--- config.mk ---
export PLATFORM = ihp-sg13g2
export DESIGN_NAME = onehot_sweep_decoder
export DESIGN_NICKNAME = d
export VERILOG_FILES = /design/src/rtl/onehot_sweep_decoder_pkg.sv /design/src/rtl/onehot_dec_n.sv /design/src/rtl/onehot_sweep_decoder.sv
export SDC_FILE = /design/constraint.sdc
export NUM_CORES = 1
export LEC_CHECK = 0
export BUFFER_PORTS_ARGS = -buffer_cell sg13g2_buf_4
export CAP_MARGIN = 20
export CORE_MARGIN = 35
export CORE_UTILIZATION = 55
export CTS_CLUSTER_DIAMETER = 50
export CTS_CLUSTER_SIZE = 6
export DETAILED_ROUTE_END_ITERATION = 6
export GPL_ROUTABILITY_DRIVEN = 0
export GPL_TIMING_DRIVEN = 1
export PLACE_DENSITY = 0.82
export SLEW_MARGIN = 20
export SYNTH_ARGS = -nofsm -noshare
export SYNTH_HDL_FRONTEND = slang
export SYNTH_HIERARCHICAL = 1
export SYNTH_SLANG_ARGS = --single-unit
--- constraint.sdc ---
create_clock -name clk -period 1.9 [get_ports clk]
set_clock_uncertainty 0.1 [all_clocks]
set_input_delay 0.19 -clock clk [delete_from_list [all_inputs] [get_ports clk]]
set_output_delay 0.19 -clock clk [all_outputs]
set_load 0.01 [all_outputs]
--- src/rtl/onehot_sweep_decoder_pkg.sv ---
// ============================================================================
// onehot_sweep_decoder_pkg : shared cache-index constants and controller states
// Revision: 1.0
// ============================================================================
`default_nettype none

package onehot_sweep_decoder_pkg;

    localparam int CACHE_IDX_W = 7;   // 128 cache lines
    localparam int WORD_SEL_W  = 3;

    typedef enum logic [1:0] {
        ST_IDLE  = 2'd0,
        ST_PEND  = 2'd1,
        ST_SWEEP = 2'd2
    } state_e;

endpackage

`default_nettype wire

--- src/rtl/onehot_dec_n.sv ---
// ============================================================================
// onehot_dec_n : combinational binary-to-one-hot converter, gated by en_i
// Revision: 1.0
// ============================================================================
`default_nettype none

module onehot_dec_n
    import onehot_sweep_decoder_pkg::*;
#(
    parameter int IDX_W = CACHE_IDX_W
) (
    input  logic [IDX_W-1:0]      idx_i,
    input  logic                  en_i,
    output logic [2**IDX_W-1:0]   onehot_o
);

    for (genvar i = 0; i < 2**IDX_W; i++) begin : g_bit
        assign onehot_o[i] = en_i && (idx_i == IDX_W'(i));
    end

endmodule

`default_nettype wire

--- src/rtl/onehot_sweep_decoder.sv ---
// ============================================================================
// onehot_sweep_decoder : registered one-hot line decoder with range sweep mode
// Revision: 1.0
// ============================================================================
`default_nettype none

module onehot_sweep_decoder
    import onehot_sweep_decoder_pkg::*;
#(
    parameter int IDX_W = CACHE_IDX_W
) (
    input  logic                  clk,
    input  logic                  rst,
    input  logic                  dec_en,
    input  logic [IDX_W-1:0]      id_in,
    input  logic                  sweep_start,
    input  logic [IDX_W-1:0]      sweep_first,
    input  logic [IDX_W-1:0]      sweep_last,
    output logic                  ready,
    output logic [2**IDX_W-1:0]   one_hot_out,
    output logic [IDX_W-1:0]      idx_out,
    output logic                  out_valid,
    output logic                  busy,
    output logic                  sweep_done
);

    localparam int OUT_W = 2**IDX_W;

    state_e             state_q, state_d;
    logic [IDX_W-1:0]   cur_q, cur_d;
    logic [IDX_W:0]     rem_q, rem_d;
    logic               vld_q, vld_d;
    logic [IDX_W-1:0]   idx_q, idx_d;
    logic               done_q, done_d;
    logic [OUT_W-1:0]   oh_q, oh_d;
    logic [IDX_W-1:0]   span;

    // span = N-1; modular subtraction handles wrapping ranges for free
    assign span = sweep_last - sweep_first;

    // rem_q counts sweep outputs still to be emitted after the current one
    always_comb begin
        state_d = state_q;
        cur_d   = cur_q;
        rem_d   = rem_q;
        vld_d   = 1'b0;
        idx_d   = '0;
        done_d  = 1'b0;
        case (state_q)
            ST_IDLE: begin
                if (dec_en && sweep_start) begin
                    vld_d   = 1'b1;
                    idx_d   = id_in;
                    cur_d   = sweep_first;
                    rem_d   = {1'b0, span} + (IDX_W+1)'(1);
                    state_d = ST_PEND;
                end else if (dec_en) begin
                    vld_d = 1'b1;
                    idx_d = id_in;
                end else if (sweep_start) begin
                    vld_d   = 1'b1;
                    idx_d   = sweep_first;
                    cur_d   = sweep_first + IDX_W'(1);
                    rem_d   = {1'b0, span};
                    done_d  = (span == '0);
                    state_d = ST_SWEEP;
                end
            end
            ST_PEND, ST_SWEEP: begin
                if (rem_q == '0) begin
                    state_d = ST_IDLE;
                end else begin
                    vld_d   = 1'b1;
                    idx_d   = cur_q;
                    cur_d   = cur_q + IDX_W'(1);
                    rem_d   = rem_q - (IDX_W+1)'(1);
                    done_d  = (rem_q == (IDX_W+1)'(1));
                    state_d = ST_SWEEP;
                end
            end
            default: state_d = ST_IDLE;
        endcase
    end

    onehot_dec_n #(
        .IDX_W    (IDX_W)
    ) u_dec (
        .idx_i    (idx_d),
        .en_i     (vld_d),
        .onehot_o (oh_d)
    );

    always_ff @(posedge clk) begin
        if (rst) begin
            state_q <= ST_IDLE;
            cur_q   <= '0;
            rem_q   <= '0;
            vld_q   <= 1'b0;
            idx_q   <= '0;
            done_q  <= 1'b0;
            oh_q    <= '0;
        end else begin
            state_q <= state_d;
            cur_q   <= cur_d;
            rem_q   <= rem_d;
            vld_q   <= vld_d;
            idx_q   <= idx_d;
            done_q  <= done_d;
            oh_q    <= oh_d;
        end
    end

    assign ready       = (state_q == ST_IDLE);
    assign busy        = (state_q != ST_IDLE);
    assign out_valid   = vld_q;
    assign idx_out     = idx_q;
    assign one_hot_out = oh_q;
    assign sweep_done  = done_q;

endmodule

`default_nettype wire
After elaboration in Yosys (flattened, before gate mapping)

Index checks and enable logic that the tools add are counted.

Flip-flop bits (word level): 154
Bits of input ports: 25
Output and inout port bits: 139
Word-level logic and storage cells: 313

$add $sub $neg: 5
Equality and inequality tests: 133
Muxes and demuxes: 30
Reduce and logical (&&, ||, !) cells: 138

Operators with widths:

| cell                  | number |
|---|---|
| $eq A7 B7 Y1 const B  | 64 |
| $eq A7 B6 Y1 const B  | 32 |
| $logic_and A1 B1 Y1   | 129 |
| $eq A7 B5 Y1 const B  | 16 |
| $eq A7 B4 Y1 const B  | 8 |
| $mux W7               | 8 |
| $mux W8               | 4 |
| $eq A7 B3 Y1 const B  | 4 |
| $pmux W7 S2           | 2 |
| $pmux W8 S2           | 1 |
| $add A7 B1 Y7 const B | 2 |
| $eq A7 B2 Y1 const B  | 2 |
| $logic_not A7 Y1      | 2 |
| $add A7 B1 Y8 const B | 1 |
| $eq A8 B1 Y1 const B  | 1 |
| $logic_not A8 Y1      | 1 |
| $mux W1               | 8 |
| $mux W2               | 4 |
| $sub A8 B1 Y8 const B | 1 |
| $eq A7 B1 Y1 const B  | 1 |
| $sub A7 B7 Y7         | 1 |
| $ne A3 B2 Y1 const B  | 2 |
| $pmux W1 S2           | 2 |
| $pmux W2 S2           | 1 |
| other kinds (8)       | 9 |

Longest topological paths before layout

Gate-level depths: netlist of run 1.

Depth in word-level cells: 6
Mapped depth: 12
Mapped depth without buffers: 8

By module

Netlist of run 1, hierarchy kept.

Modules (own cells, without submodules):

| module               | instances | cells an instance | area an instance (µm²) | sequential area each (µm²) |
|---|---|---|---|---|
| onehot_sweep_decoder | 1         | 543               | 11316.0                | 7544.3 |
| onehot_dec_n         | 1         | 203               | 2835.9                 | 0.0 |

Least setup slack after synthesis of run 1

OpenSTA, ideal clock, no wires.

Path type: flip-flop to flip-flop
From: reg rem_q[2]
To: reg oh_q[65] (netlist: one_hot_out[65])
Library setup time: 0.124 ns
Arrival: 1.431 ns
Data required time: 1.676 ns
Slack: 0.245 ns
Cell stages (with the launch flop): 11
Path buffers: 2
Clock period less this slack: 1.655 ns
Path through: dfrbpq_1 -> nor4_1 -> and3_1 -> nor2_1 -> nand2_1 -> nand2_1 -> nand2b_1 -> buf_4 -> buf_2 -> nor4_1 -> nor2b_1

Longest elaborated chain between the ends: 5
Elaborated cells between the ends (all ways): 7
Those cells by class: eq/ne (1); mux (4); reduce/logical (2)

RTL lines:

| element                | RTL line                    | text |
|---|---|---|
| from (decl)            | onehot_sweep_decoder.sv:31  | `logic [IDX_W:0] rem_q, rem_d;` |
| from (signal assigned) | onehot_sweep_decoder.sv:105 | `rem_q <= rem_d;` |
| $logic_not A8 Y1       | onehot_sweep_decoder.sv:70  | `if (rem_q == '0) begin` |
| $mux W7                | onehot_sweep_decoder.sv:70  |  |
| $pmux W7 S2            | onehot_sweep_decoder.sv:49  | `case (state_q)` |
| named net idx_d[1]     | onehot_sweep_decoder.sv:33  | `logic [IDX_W-1:0] idx_q, idx_d;` |
| $eq A7 B7 Y1           | onehot_dec_n.sv:18          | `assign onehot_o[i] = en_i && (idx_i == IDX_W'(i));` |
| $logic_and A1 B1 Y1    | onehot_dec_n.sv:18          |  |
| named net oh_d[65]     | onehot_sweep_decoder.sv:35  | `logic [OUT_W-1:0] oh_q, oh_d;` |
| to (signal assigned)   | onehot_sweep_decoder.sv:109 | `oh_q <= oh_d;` |
| to (decl)              | onehot_sweep_decoder.sv:35  |  |

The timed path passes the listed nets, and every way through them passes these cells.
A chain may end at the register's enable or synchronous reset.

Worst setup path in the final report of run 1

From: reg state_q[0]
To: reg oh_q[33] (netlist: one_hot_out[33])

Longest elaborated chain between the ends: 5
Elaborated cells between the ends (all ways): 8
Those cells by class: eq/ne (3); mux (2); reduce/logical (3)

RTL lines:

| element                                      | RTL line                    | text |
|---|---|---|
| from (decl)                                  | onehot_sweep_decoder.sv:29  | `state_e state_q, state_d;` |
| from (signal assigned)                       | onehot_sweep_decoder.sv:103 | `state_q <= state_d;` |
| $eq A2 B1 Y1 or $eq A2 B2 Y1 (tied branches) | onehot_sweep_decoder.sv:49  |  |
| $reduce_or A2 Y1                             | onehot_sweep_decoder.sv:49  |  |
| $pmux W7 S2 *                                | onehot_sweep_decoder.sv:49  |  |
| named net idx_d[4]                           | onehot_sweep_decoder.sv:33  |  |
| $eq A7 B6 Y1 *                               | onehot_dec_n.sv:18          |  |
| $logic_and A1 B1 Y1 *                        | onehot_dec_n.sv:18          |  |
| named net oh_d[33]                           | onehot_sweep_decoder.sv:35  |  |

The timed path passes the listed nets; every way through them passes the cells marked *.

==> results_dict.tcl, run 1 <==
set metrics [dict create \
    cellPowerDensity_nw_per_um2 472 \
    fin_crit_ns 1.82 \
    critPathKind "register to register" \
    slew_viol_final 0 \
    postSynthAreaPerCell_um2 19.0 \
    utilization_pct 78.1 \
    cts.sinks 154 \
    diodes 0 \
    cts.clk_slew.worst_paths_ns 0.03 \
    grt_pass1_wl_mm 48.1 \
    crit_fanout 7 \
    rsz0062_at_grt "true" \
    placed_cells 1110 \
    port_buffers 163 \
    synth_cells 746 \
    cts_root_buf "buf_8" \
    core_um2 24800 \
    hold_class "input pin to register" \
    start_util_pct 57.0 \
    yosys_warnings 4 \
    wl_per_cell_um 27.6 \
    setup_viol 0 \
    wl_metal3_mm 14.4 \
    critPathArrivalTime_ns 1.96 \
    ir_drop_uv 7870 \
    failed_checks "fanout limit" \
    final_nets 1202 \
    crit_path_end_kind "register" \
    status "finished, violations left" \
    drv_fanout 1 \
    cts_htree_levels 5 \
    numCtsBuffers 49 \
    clock_path_buffers 3 \
    drt-metal2-wl_mm 17.0 \
    cap_violations 0 \
    finalWirelength_mm 32.6 \
    ys_types 39 \
    ys_ff_latch 154 \
    syn_area_um2 14200 \
    drive_gt1_share_pct 28.6 \
    stdcell_count 1181 \
    max_freq_mhz 548 \
    rows 41 \
    vias 6603 \
    die_width_um 230 \
    antenna_found_initial 0 \
    dr.first_iter.drc_count 446 \
    synth-seq-area-share_pct 53.3 \
    grt_pass1_vias 6563 \
    cp-start-kind "register" \
    multi_input_area_um2 5410 \
    clock_latency_ns 0.37 \
    grt_max_degree 17 \
    worstPathRequired_ns 2.04 \
    grt_overflow_total 0 \
    wl_metal4_mm 1.04 \
    post-route-period-util_pct 96.0 \
    n_fill_cell 993 \
    die_h_um 230 \
    layout.area.seq_um2 7540 \
    drc 0 \
    pin_count 164 \
    n_tap_cell 0 \
    cts_tree "done" \
    die-area_um2 53100 \
    synthToLayoutAreaGrowth_pct 37.1 \
    first_pass_iters 5 \
    power_leakage_nw 500 \
    grt_usage_pct 7.89 \
    hold_viol 0 \
    avgViaCountPerCell 5.59 \
    dp_hpwl_mm 25.1 \
    relSlewSlack_pct 90.5 \
    worst_pin_slew_ns 0.239 \
    ant_nets 0 \
]
[sequential cells by signal (all words and copies together), names as in the netlist]
| signal | cells |
|---|---|
| cur_q | 7 |
| sweep_done | 1 |
| out_valid | 1 |
| one_hot_out | 128 |
| rem_q | 8 |
| state_q | 2 |
| idx_out | 7 |
[final cells by class]
cell class / instances / share of cell area, %
clock buffer: 49 / 7.75
clock inverter: 6 / 0.168
inverter: 13 / 0.383
multi-input combinational: 490 / 27.9
sequential: 154 / 38.9
tie: 154 / 5.76
timing repair buffer: 315 / 19.2
[power by group]
group | switching, W | total, W | internal (W)
Clock | 0.00110 | 0.00361 | 0.00250
Sequential | 0.0000335 | 0.00453 | 0.00449
Combinational | 0.000651 | 0.00103 | 0.000378
[stage by stage]
step                      hold WS (ns)  setup slack [ns]  instance area [um^2]  TNS (ns)  total power [W]
after global routing            0.0152           -0.0288                 19400    -0.152          0.00945
after global placement           0.205           -0.0326                 17500   -0.0878          0.00549
after CTS                      0.00141           0.00611                 19200         0          0.00914
after detailed placement         0.206           -0.0499                 17500    -0.283          0.00551
final                           0.0181            0.0768                 19400         0          0.00916
after floorplan                  0.178             0.245                 15300         0          0.00533
[worst max-delay path, stage by stage, from the launching register on]
cell and delay [ns]:
dfrbpq_1 0.22, nor2_2 0.09, inv_2 0.04, nor3_2 0.04
buf_8 0.08, buf_4 0.08, a22oi_1 0.15, nand2_2 0.16
nand2b_1 0.14, buf_1 0.17, buf_1 0.13, nor4_1 0.12
nor2b_1 0.16
[synth_stat cells]
library cell	number	area share (%)
dfrbpq_1	154	53
nor2b_1	138	8.8
nor4_1	61	4.7
nor3_1	39	2.5
nor4_2	39	6.0
nand2_1	33	1.7
buf_1	29	1.5
a21oi_1	27	1.7
o21ai_1	27	1.7
buf_4	21	2.2
buf_2	19	1.2
nor2_1	18	0.92
nand2b_1	16	1.0
buf_8	14	2.3
xnor2_1	13	1.3
a22oi_1	11	0.84
inv_1	11	0.42
a221oi_1	10	1.0
xor2_1	8	0.82
and2_1	7	0.45
nand4_1	6	0.46
buf_16	5	1.6
nand2_2	5	0.38
nand2b_2	5	0.51
nand3_1	4	0.26
a21o_1	3	0.27
or2_1	3	0.19
or4_1	3	0.31
and3_1	2	0.18
inv_2	2	0.10
nand3b_1	2	0.18
nor2_2	2	0.15
nor3_2	2	0.23
or2_2	2	0.15
a21oi_2	1	0.10
and4_1	1	0.10
mux2_1	1	0.13
nor2b_2	1	0.090
tiehi	1	0.051
[what timing repair did]
item | in CTS | in global routing
hold endpoints to repair | 5 | 0
endpoints found under the setup margin | 21 | 114
setup buffers | 2 | 10
gates cloned | 0 | 0
pin swaps | 1 | 9
gates resized for setup | 1 | 28
hold buffers | 4 | 0
[layout by cell type, fill, tap and decap left out, types with 17 or more instances in the layout]
cell      synthesis  layout
buf_4            21     185
dfrbpq_1        154     154
tiehi             1     154
nor2b_1         138     137
buf_1            29     100
nor4_1           61      54
nor4_2           39      46
nor3_1           39      38
buf_8            14      34
nand2_1          33      28
o21ai_1          27      27
a21oi_1          27      27
buf_2            19      25
inv_1            11      17
nor2_1           18      17
[worst paths after layout]
path / startpoint / end / slack, ns / depth (start not counted)
setup / recovery: state_q[0]$_SDFFE_PP0P_ / one_hot_out[33]$_SDFF_PP0_ / 0.08 / 12
setup reg to reg: state_q[0]$_SDFFE_PP0P_ / one_hot_out[33]$_SDFF_PP0_ / 0.08 / 12
hold reg to reg: cur_q[4]$_SDFFE_PP0P_ / cur_q[4]$_SDFFE_PP0P_ / 0.21 / 2
hold / removal: sweep_start / state_q[0]$_SDFFE_PP0P_ / 0.02 / 3
[metal layers]
| layer | track usage [%] | share of wire [%] |
|---|---|---|
| Metal5 | 0 | 0.30 |
| Metal3 | 12.8 | 44 |
| Metal2 | 19.5 | 52 |
| Metal4 | 0 | 3.2 |
[cells by family after synthesis]
family	share of synthesized area [%]
AND/OR/NAND/NOR	29.3
flip-flops	53.3
buffers and inverters	9.32
AO/OA/AOI/OAI	5.70
XOR/XNOR	2.15
multiplexers	0.128
other	0.0513
No activity file was read; power rests on OpenSTA's default activity.
==> inputs of run 2 (changes only) <==
--- a/config.mk
+++ b/config.mk
@@ -14,7 +14,8 @@
 export DETAILED_ROUTE_END_ITERATION = 6
 export GPL_ROUTABILITY_DRIVEN = 0
 export GPL_TIMING_DRIVEN = 1
-export PLACE_DENSITY = 0.82
+export PLACE_DENSITY = 0.86
+export SKIP_CTS_REPAIR_TIMING = 1
 export SLEW_MARGIN = 20
 export SYNTH_ARGS = -nofsm -noshare
 export SYNTH_HDL_FRONTEND = slang
==> results_dict.tcl, run 2 (synthesis results as in run 1) <==
set metrics [dict create \
    stdcell_area_um2 19200 \
    n_fill_cell 968 \
    port_buffers 163 \
    drc 0 \
    grt_overflow_total 0 \
    grt_pass1_wl_mm 50.0 \
    placed_cells 1110 \
    die_width_um 230 \
    crit_path_end_kind "register" \
    grt_pass1_vias 6666 \
    dp_hpwl_mm 25.5 \
    relSlewSlack_pct 90.2 \
    critPathArrivalTime_ns 1.96 \
    crit_fanout 8 \
    die-area_um2 53100 \
    cap_violations 0 \
    hold_viol 0 \
    critPathKind "register to register" \
    cellPowerDensity_nw_per_um2 475 \
    slowest_delay_ns 0.20 \
    n_tap_cell 0 \
    pin_count 164 \
    worstPathRequired_ns 2.03 \
    power_leakage_nw 515 \
    drive_gt1_share_pct 27.7 \
    diodes 0 \
    core_um2 24800 \
    drv_fanout 1 \
    grt_usage_pct 8.22 \
    dpl-instance-area_um2 17600 \
    first_pass_iters 5 \
    clock_path_buffers 3 \
    start_util_pct 57.0 \
    clock_latency_ns 0.37 \
    utilization_pct 77.5 \
    cts.sinks 154 \
    max_freq_mhz 547 \
    cp-start-kind "register" \
    die_h_um 230 \
    slew_viol_final 0 \
    dr.first_iter.drc_count 439 \
    post-route-period-util_pct 96.2 \
    final_nets 1196 \
    cts.clk_slew.worst_paths_ns 0.03 \
    stdcell_count 1175 \
    hold_class "input pin to register" \
    fin_crit_ns 1.83 \
    failed_checks "fanout limit" \
    grt_max_degree 17 \
    ant_nets 0 \
    final_cell_mix "180 x buf_4, 154 x dfrbpq_1, 154 x tiehi, 137 x nor2b_1, 101 x buf_1" \
    antenna_found_initial 0 \
    avgViaCountPerCell 5.79 \
    cts_htree_levels 5 \
    cpMaxStageDelayCell "dfrbpq_1" \
    synthToLayoutAreaGrowth_pct 36.0 \
    finalWirelength_mm 34.4 \
    largest_reg_flops 128 \
    cts_tree "done" \
    crit_chain "nor2_2 > inv_2 > nor3_2 > buf_1 > a22oi_1 > nand2_2 > nand2b_1 > buf_2 > nor4_1 > nor2b_1" \
    wl_per_cell_um 29.3 \
    worst_pin_slew_ns 0.246 \
    numCtsBuffers 49 \
    setup_viol 0 \
    cts_root_buf "buf_8" \
    ir_drop_uv 8640 \
    rows 41 \
    path_buf_inv 3 \
    status "finished, violations left" \
    vias 6802 \
    finalSetupTns_ns 0 \
    critPathTopFamily "simple AND/OR/NAND/NOR gates" \
    layout_commonest_cell "buf_4" \
]
-- run 2: cell count changes in the layout (fill, tap and decap cells not counted), moves of 2 or more --
cell,delta
nor4_1,+6
nand2b_2,-2
nand2b_1,+2
buf_4,-5
nor4_2,-6
-- run 2: worst reg2reg max path, delay by kind of cell (launching register included) --
| family | cells | stage delay [ns] |
|---|---|---|
| simple gates | 6 | 0.90 |
| flops | 1 | 0.20 |
| compound gates | 1 | 0.11 |
| buf+inv | 3 | 0.38 |
-- run 2: per-stage QoR --
step	setup WS, ns	power (W)	hold WS, ns
3_3_place_gp	0.0648	0.00548	0.197
6_report	0.0721	0.00915	0.00491
3_5_place_dp	-0.0700	0.00550	0.205
4_1_cts	-0.0723	0.00912	-0.104
2_1_floorplan	0.245	0.00533	0.178
5_1_grt	-0.0452	0.00940	0.00650
-- run 2: path summary, 6_finish.rpt --
path,startpoint,end,slack [ns],depth (start not counted)
hold / removal,id_in[0],idx_out[0]$_SDFF_PP0_,0.005,3
setup / recovery,state_q[1]$_SDFFE_PP0P_,one_hot_out[39]$_SDFF_PP0_,0.07,10
hold reg to reg,rem_q[7]$_SDFFE_PP0P_,rem_q[7]$_SDFFE_PP0P_,0.21,2
setup reg to reg,state_q[1]$_SDFFE_PP0P_,one_hot_out[39]$_SDFF_PP0_,0.07,10
-- run 2: layout make-up --
cell class | count | area (um^2) | share of cell area, %
inverter | 13 | 74.4 | 0.387
tie | 154 | 1120 | 5.81
clock buffer | 49 | 1500 | 7.82
sequential | 154 | 7540 | 39.2
multi-input combinational | 490 | 5330 | 27.7
timing repair buffer | 309 | 3640 | 18.9
clock inverter | 6 | 32.7 | 0.170
-- run 2: power breakdown --
part           internal (W)  total (W)  switching (W)
Combinational      0.000355    0.00101       0.000654
Clock               0.00250    0.00361        0.00111
Sequential          0.00449    0.00452      0.0000323
-- run 2: per-layer routing --
| layer | up-vias | wire length [um] | track usage (%) |
|---|---|---|---|
| Metal4 | 2 | 1510 | 0.167 |
| Metal1 | 3404 | - | - |
| Metal2 | 3116 | 18100 | 20.6 |
| Metal3 | 280 | 14800 | 12.9 |
| Metal5 | - | 16 | 0 |
==> inputs of run 3 (changes only) <==
--- a/config.mk
+++ b/config.mk
@@ -7,14 +7,16 @@
 export LEC_CHECK = 0
 export BUFFER_PORTS_ARGS = -buffer_cell sg13g2_buf_4
 export CAP_MARGIN = 20
+export CELL_PAD_IN_SITES_DETAIL_PLACEMENT = 0
+export CELL_PAD_IN_SITES_GLOBAL_PLACEMENT = 2
 export CORE_MARGIN = 35
-export CORE_UTILIZATION = 55
+export CORE_UTILIZATION = 38
 export CTS_CLUSTER_DIAMETER = 50
 export CTS_CLUSTER_SIZE = 6
 export DETAILED_ROUTE_END_ITERATION = 6
 export GPL_ROUTABILITY_DRIVEN = 0
 export GPL_TIMING_DRIVEN = 1
-export PLACE_DENSITY = 0.86
+export PLACE_DENSITY = 0.87
 export SKIP_CTS_REPAIR_TIMING = 1
 export SLEW_MARGIN = 20
 export SYNTH_ARGS = -nofsm -noshare
==> results_dict.tcl, run 3 (synthesis results as in run 1) <==
set metrics [dict create \
    pin_count 164 \
    internal_power_w 0.00739 \
    netSwitchingFraction_pct 19.5 \
    wl_per_cell_um 28.9 \
    hold_viol 1 \
    reg2reg_slack_ns 0.1 \
    drive_gt1_share_pct 29.2 \
    grt_overflow_total 0 \
    ant_nets 0 \
    final_nets 1197 \
    cap_violations 0 \
    path_buf_inv 5 \
    diodes 0 \
    grt_usage_pct 6.47 \
    critPathArrivalTime_ns 1.94 \
    worstPathRequired_ns 2.03 \
    r2r_cells 12 \
    worst_pin_slew_ns 0.297 \
    drc 0 \
    max_freq_mhz 555 \
    cts_root_buf "buf_8" \
    grt_pass1_vias 6802 \
    drv_fanout 1 \
    n_fill_cell 2068 \
    clock_latency_ns 0.38 \
    die_h_um 263 \
    layout.area.seq_um2 7540 \
    vias 6414 \
    final_cell_mix "188 x buf_4, 154 x dfrbpq_1, 154 x tiehi, 137 x nor2b_1, 92 x buf_1" \
    die-area_um2 69200 \
    hold_end "one_hot_out[108]$_SDFF_PP0_" \
    cts.sinks 154 \
    cts_tree "done" \
    ir_drop_uv 15100 \
    rows 50 \
    status "finished, violations left" \
    antenna_found_initial 0 \
    cellPowerDensity_nw_per_um2 472 \
    setup_viol 0 \
    utilization_pct 53.4 \
    dr.first_iter.drc_count 243 \
    worst_slack_ns 0.0967 \
    grt_pass1_wl_mm 50.4 \
    die_width_um 263 \
    power_frac_comb_pct 11.5 \
    power.switching_w 0.00179 \
    relSlewSlack_pct 88.2 \
    largest_reg_flops 128 \
    place_ws_ns -0.0881 \
    grt.metal2_usage_pct 15.5 \
    pwr-share-seq_pct 49.3 \
    start_util_pct 38.9 \
    finalWirelength_mm 34.0 \
    cpMaxStageDelayCell "dfrbpq_1" \
    layout_commonest_cell "buf_4" \
    port_buffers 163 \
    post-route-period-util_pct 94.9 \
    avgViaCountPerCell 5.45 \
    crit_chain "nor2_2 > inv_2 > nor3_2 > buf_2 > a22oi_1 > nand2_1 > buf_2 > nand2_1 > buf_2 > buf_1 > nor4_1 > nor2b_1" \
    crit_path_end_kind "register" \
    r2r_end "one_hot_out[71]$_SDFF_PP0_" \
    stdcell_count 1176 \
    power_leakage_nw 1190 \
    slowest_delay_ns 0.20 \
    numCtsBuffers 49 \
    cpMostUsedCell "buf_2" \
    gr-max-usage-layer "Metal2" \
    critPathTopFamily "simple AND/OR/NAND/NOR gates" \
    cts_htree_levels 5 \
    synthToLayoutAreaGrowth_pct 37.3 \
    fin_crit_ns 1.80 \
    core_um2 36400 \
    min_path_cells 3 \
    failed_checks "hold timing, fanout limit" \
    grt_use_metal3_pct 10.8 \
    clock_path_buffers 3 \
    hold_class "input pin to register" \
    cp-start-kind "register" \
    r2r-start "state_q[1]$_SDFFE_PP0P_" \
    grt_max_degree 17 \
    dp_hpwl_mm 27.3 \
    multi_input_area_um2 5390 \
    first_pass_iters 4 \
    rsz0062_at_grt "false" \
    slew_viol_final 0 \
    crit_fanout 8 \
    critPathKind "register to register" \
    placed_cells 1115 \
    hold_slack_ns -0.00489 \
    worstHoldStart "rst" \
    gr-usage-metal4_pct 0 \
    cts.clk_slew.worst_paths_ns 0.03 \
    power_frac_clock_pct 39.3 \
    n_tap_cell 0 \
]
==> run 3: layout make-up <==
class | instances | share of cell area [%]
multi-input combinational | 490 | 27.7
clock buffer | 49 | 7.74
timing repair buffer | 310 | 19.4
clock inverter | 6 | 0.168
inverter | 13 | 0.383
sequential | 154 | 38.8
tie | 154 | 5.75
==> run 3: layer usage <==
| layer | up-vias | part of all wire [%] | routed length [um] |
|---|---|---|---|
| Metal1 | 3420 | - | - |
| Metal2 | 2921 | 52 | 17800 |
| Metal3 | 73 | 47 | 15900 |
| Metal4 | 0 | 0.89 | 303 |
| Metal5 | - | 0 | 0 |
==> run 3: through the flow <==
step | total power [W] | TNS [ns] | instance area, um^2
after floorplan | 0.00533 | 0 | 15300
after global placement | 0.00556 | -0.112 | 17700
after detailed placement | 0.00557 | -0.836 | 17700
after CTS | 0.00920 | -0.883 | 19300
after global routing | 0.00951 | 0 | 19400
final | 0.00918 | 0 | 19400
==> run 3: how the worst max path moves through the flow <==
stage | cells after the start | start | slack, ns | end
after floorplan | 10 | rem_q[2]$_SDFFE_PP0P_ | 0.24 | one_hot_out[65]$_SDFF_PP0_
after global placement | 10 | rem_q[2]$_SDFFE_PP0P_ | -0.04 | one_hot_out[53]$_SDFF_PP0_
after detailed placement | 9 | rem_q[2]$_SDFFE_PP0P_ | -0.09 | one_hot_out[96]$_SDFF_PP0_
after CTS | 9 | rem_q[2]$_SDFFE_PP0P_ | -0.08 | one_hot_out[96]$_SDFF_PP0_
after global routing | 11 | state_q[1]$_SDFFE_PP0P_ | 0.01 | one_hot_out[83]$_SDFF_PP0_
final | 12 | state_q[1]$_SDFFE_PP0P_ | 0.1 | one_hot_out[71]$_SDFF_PP0_
==> run 3: worst min-delay path, delay by kind of cell <==
| family | cells | cell delay, ns |
|---|---|---|
| buffers and inverters | 2 | 0.20 |
| AND/OR/NAND/NOR | 1 | 0.04 |
==> run 3: power groups by stage <==
stage / combinational [W] / sequential [W] / clock [W]
after detailed placement: 0.00101 / 0.00456 / 0
after global routing: 0.00116 / 0.00453 / 0.00382
after floorplan: 0.000778 / 0.00455 / 0
after global placement: 0.00100 / 0.00456 / 0
final: 0.00105 / 0.00452 / 0.00361
after CTS: 0.00102 / 0.00452 / 0.00366
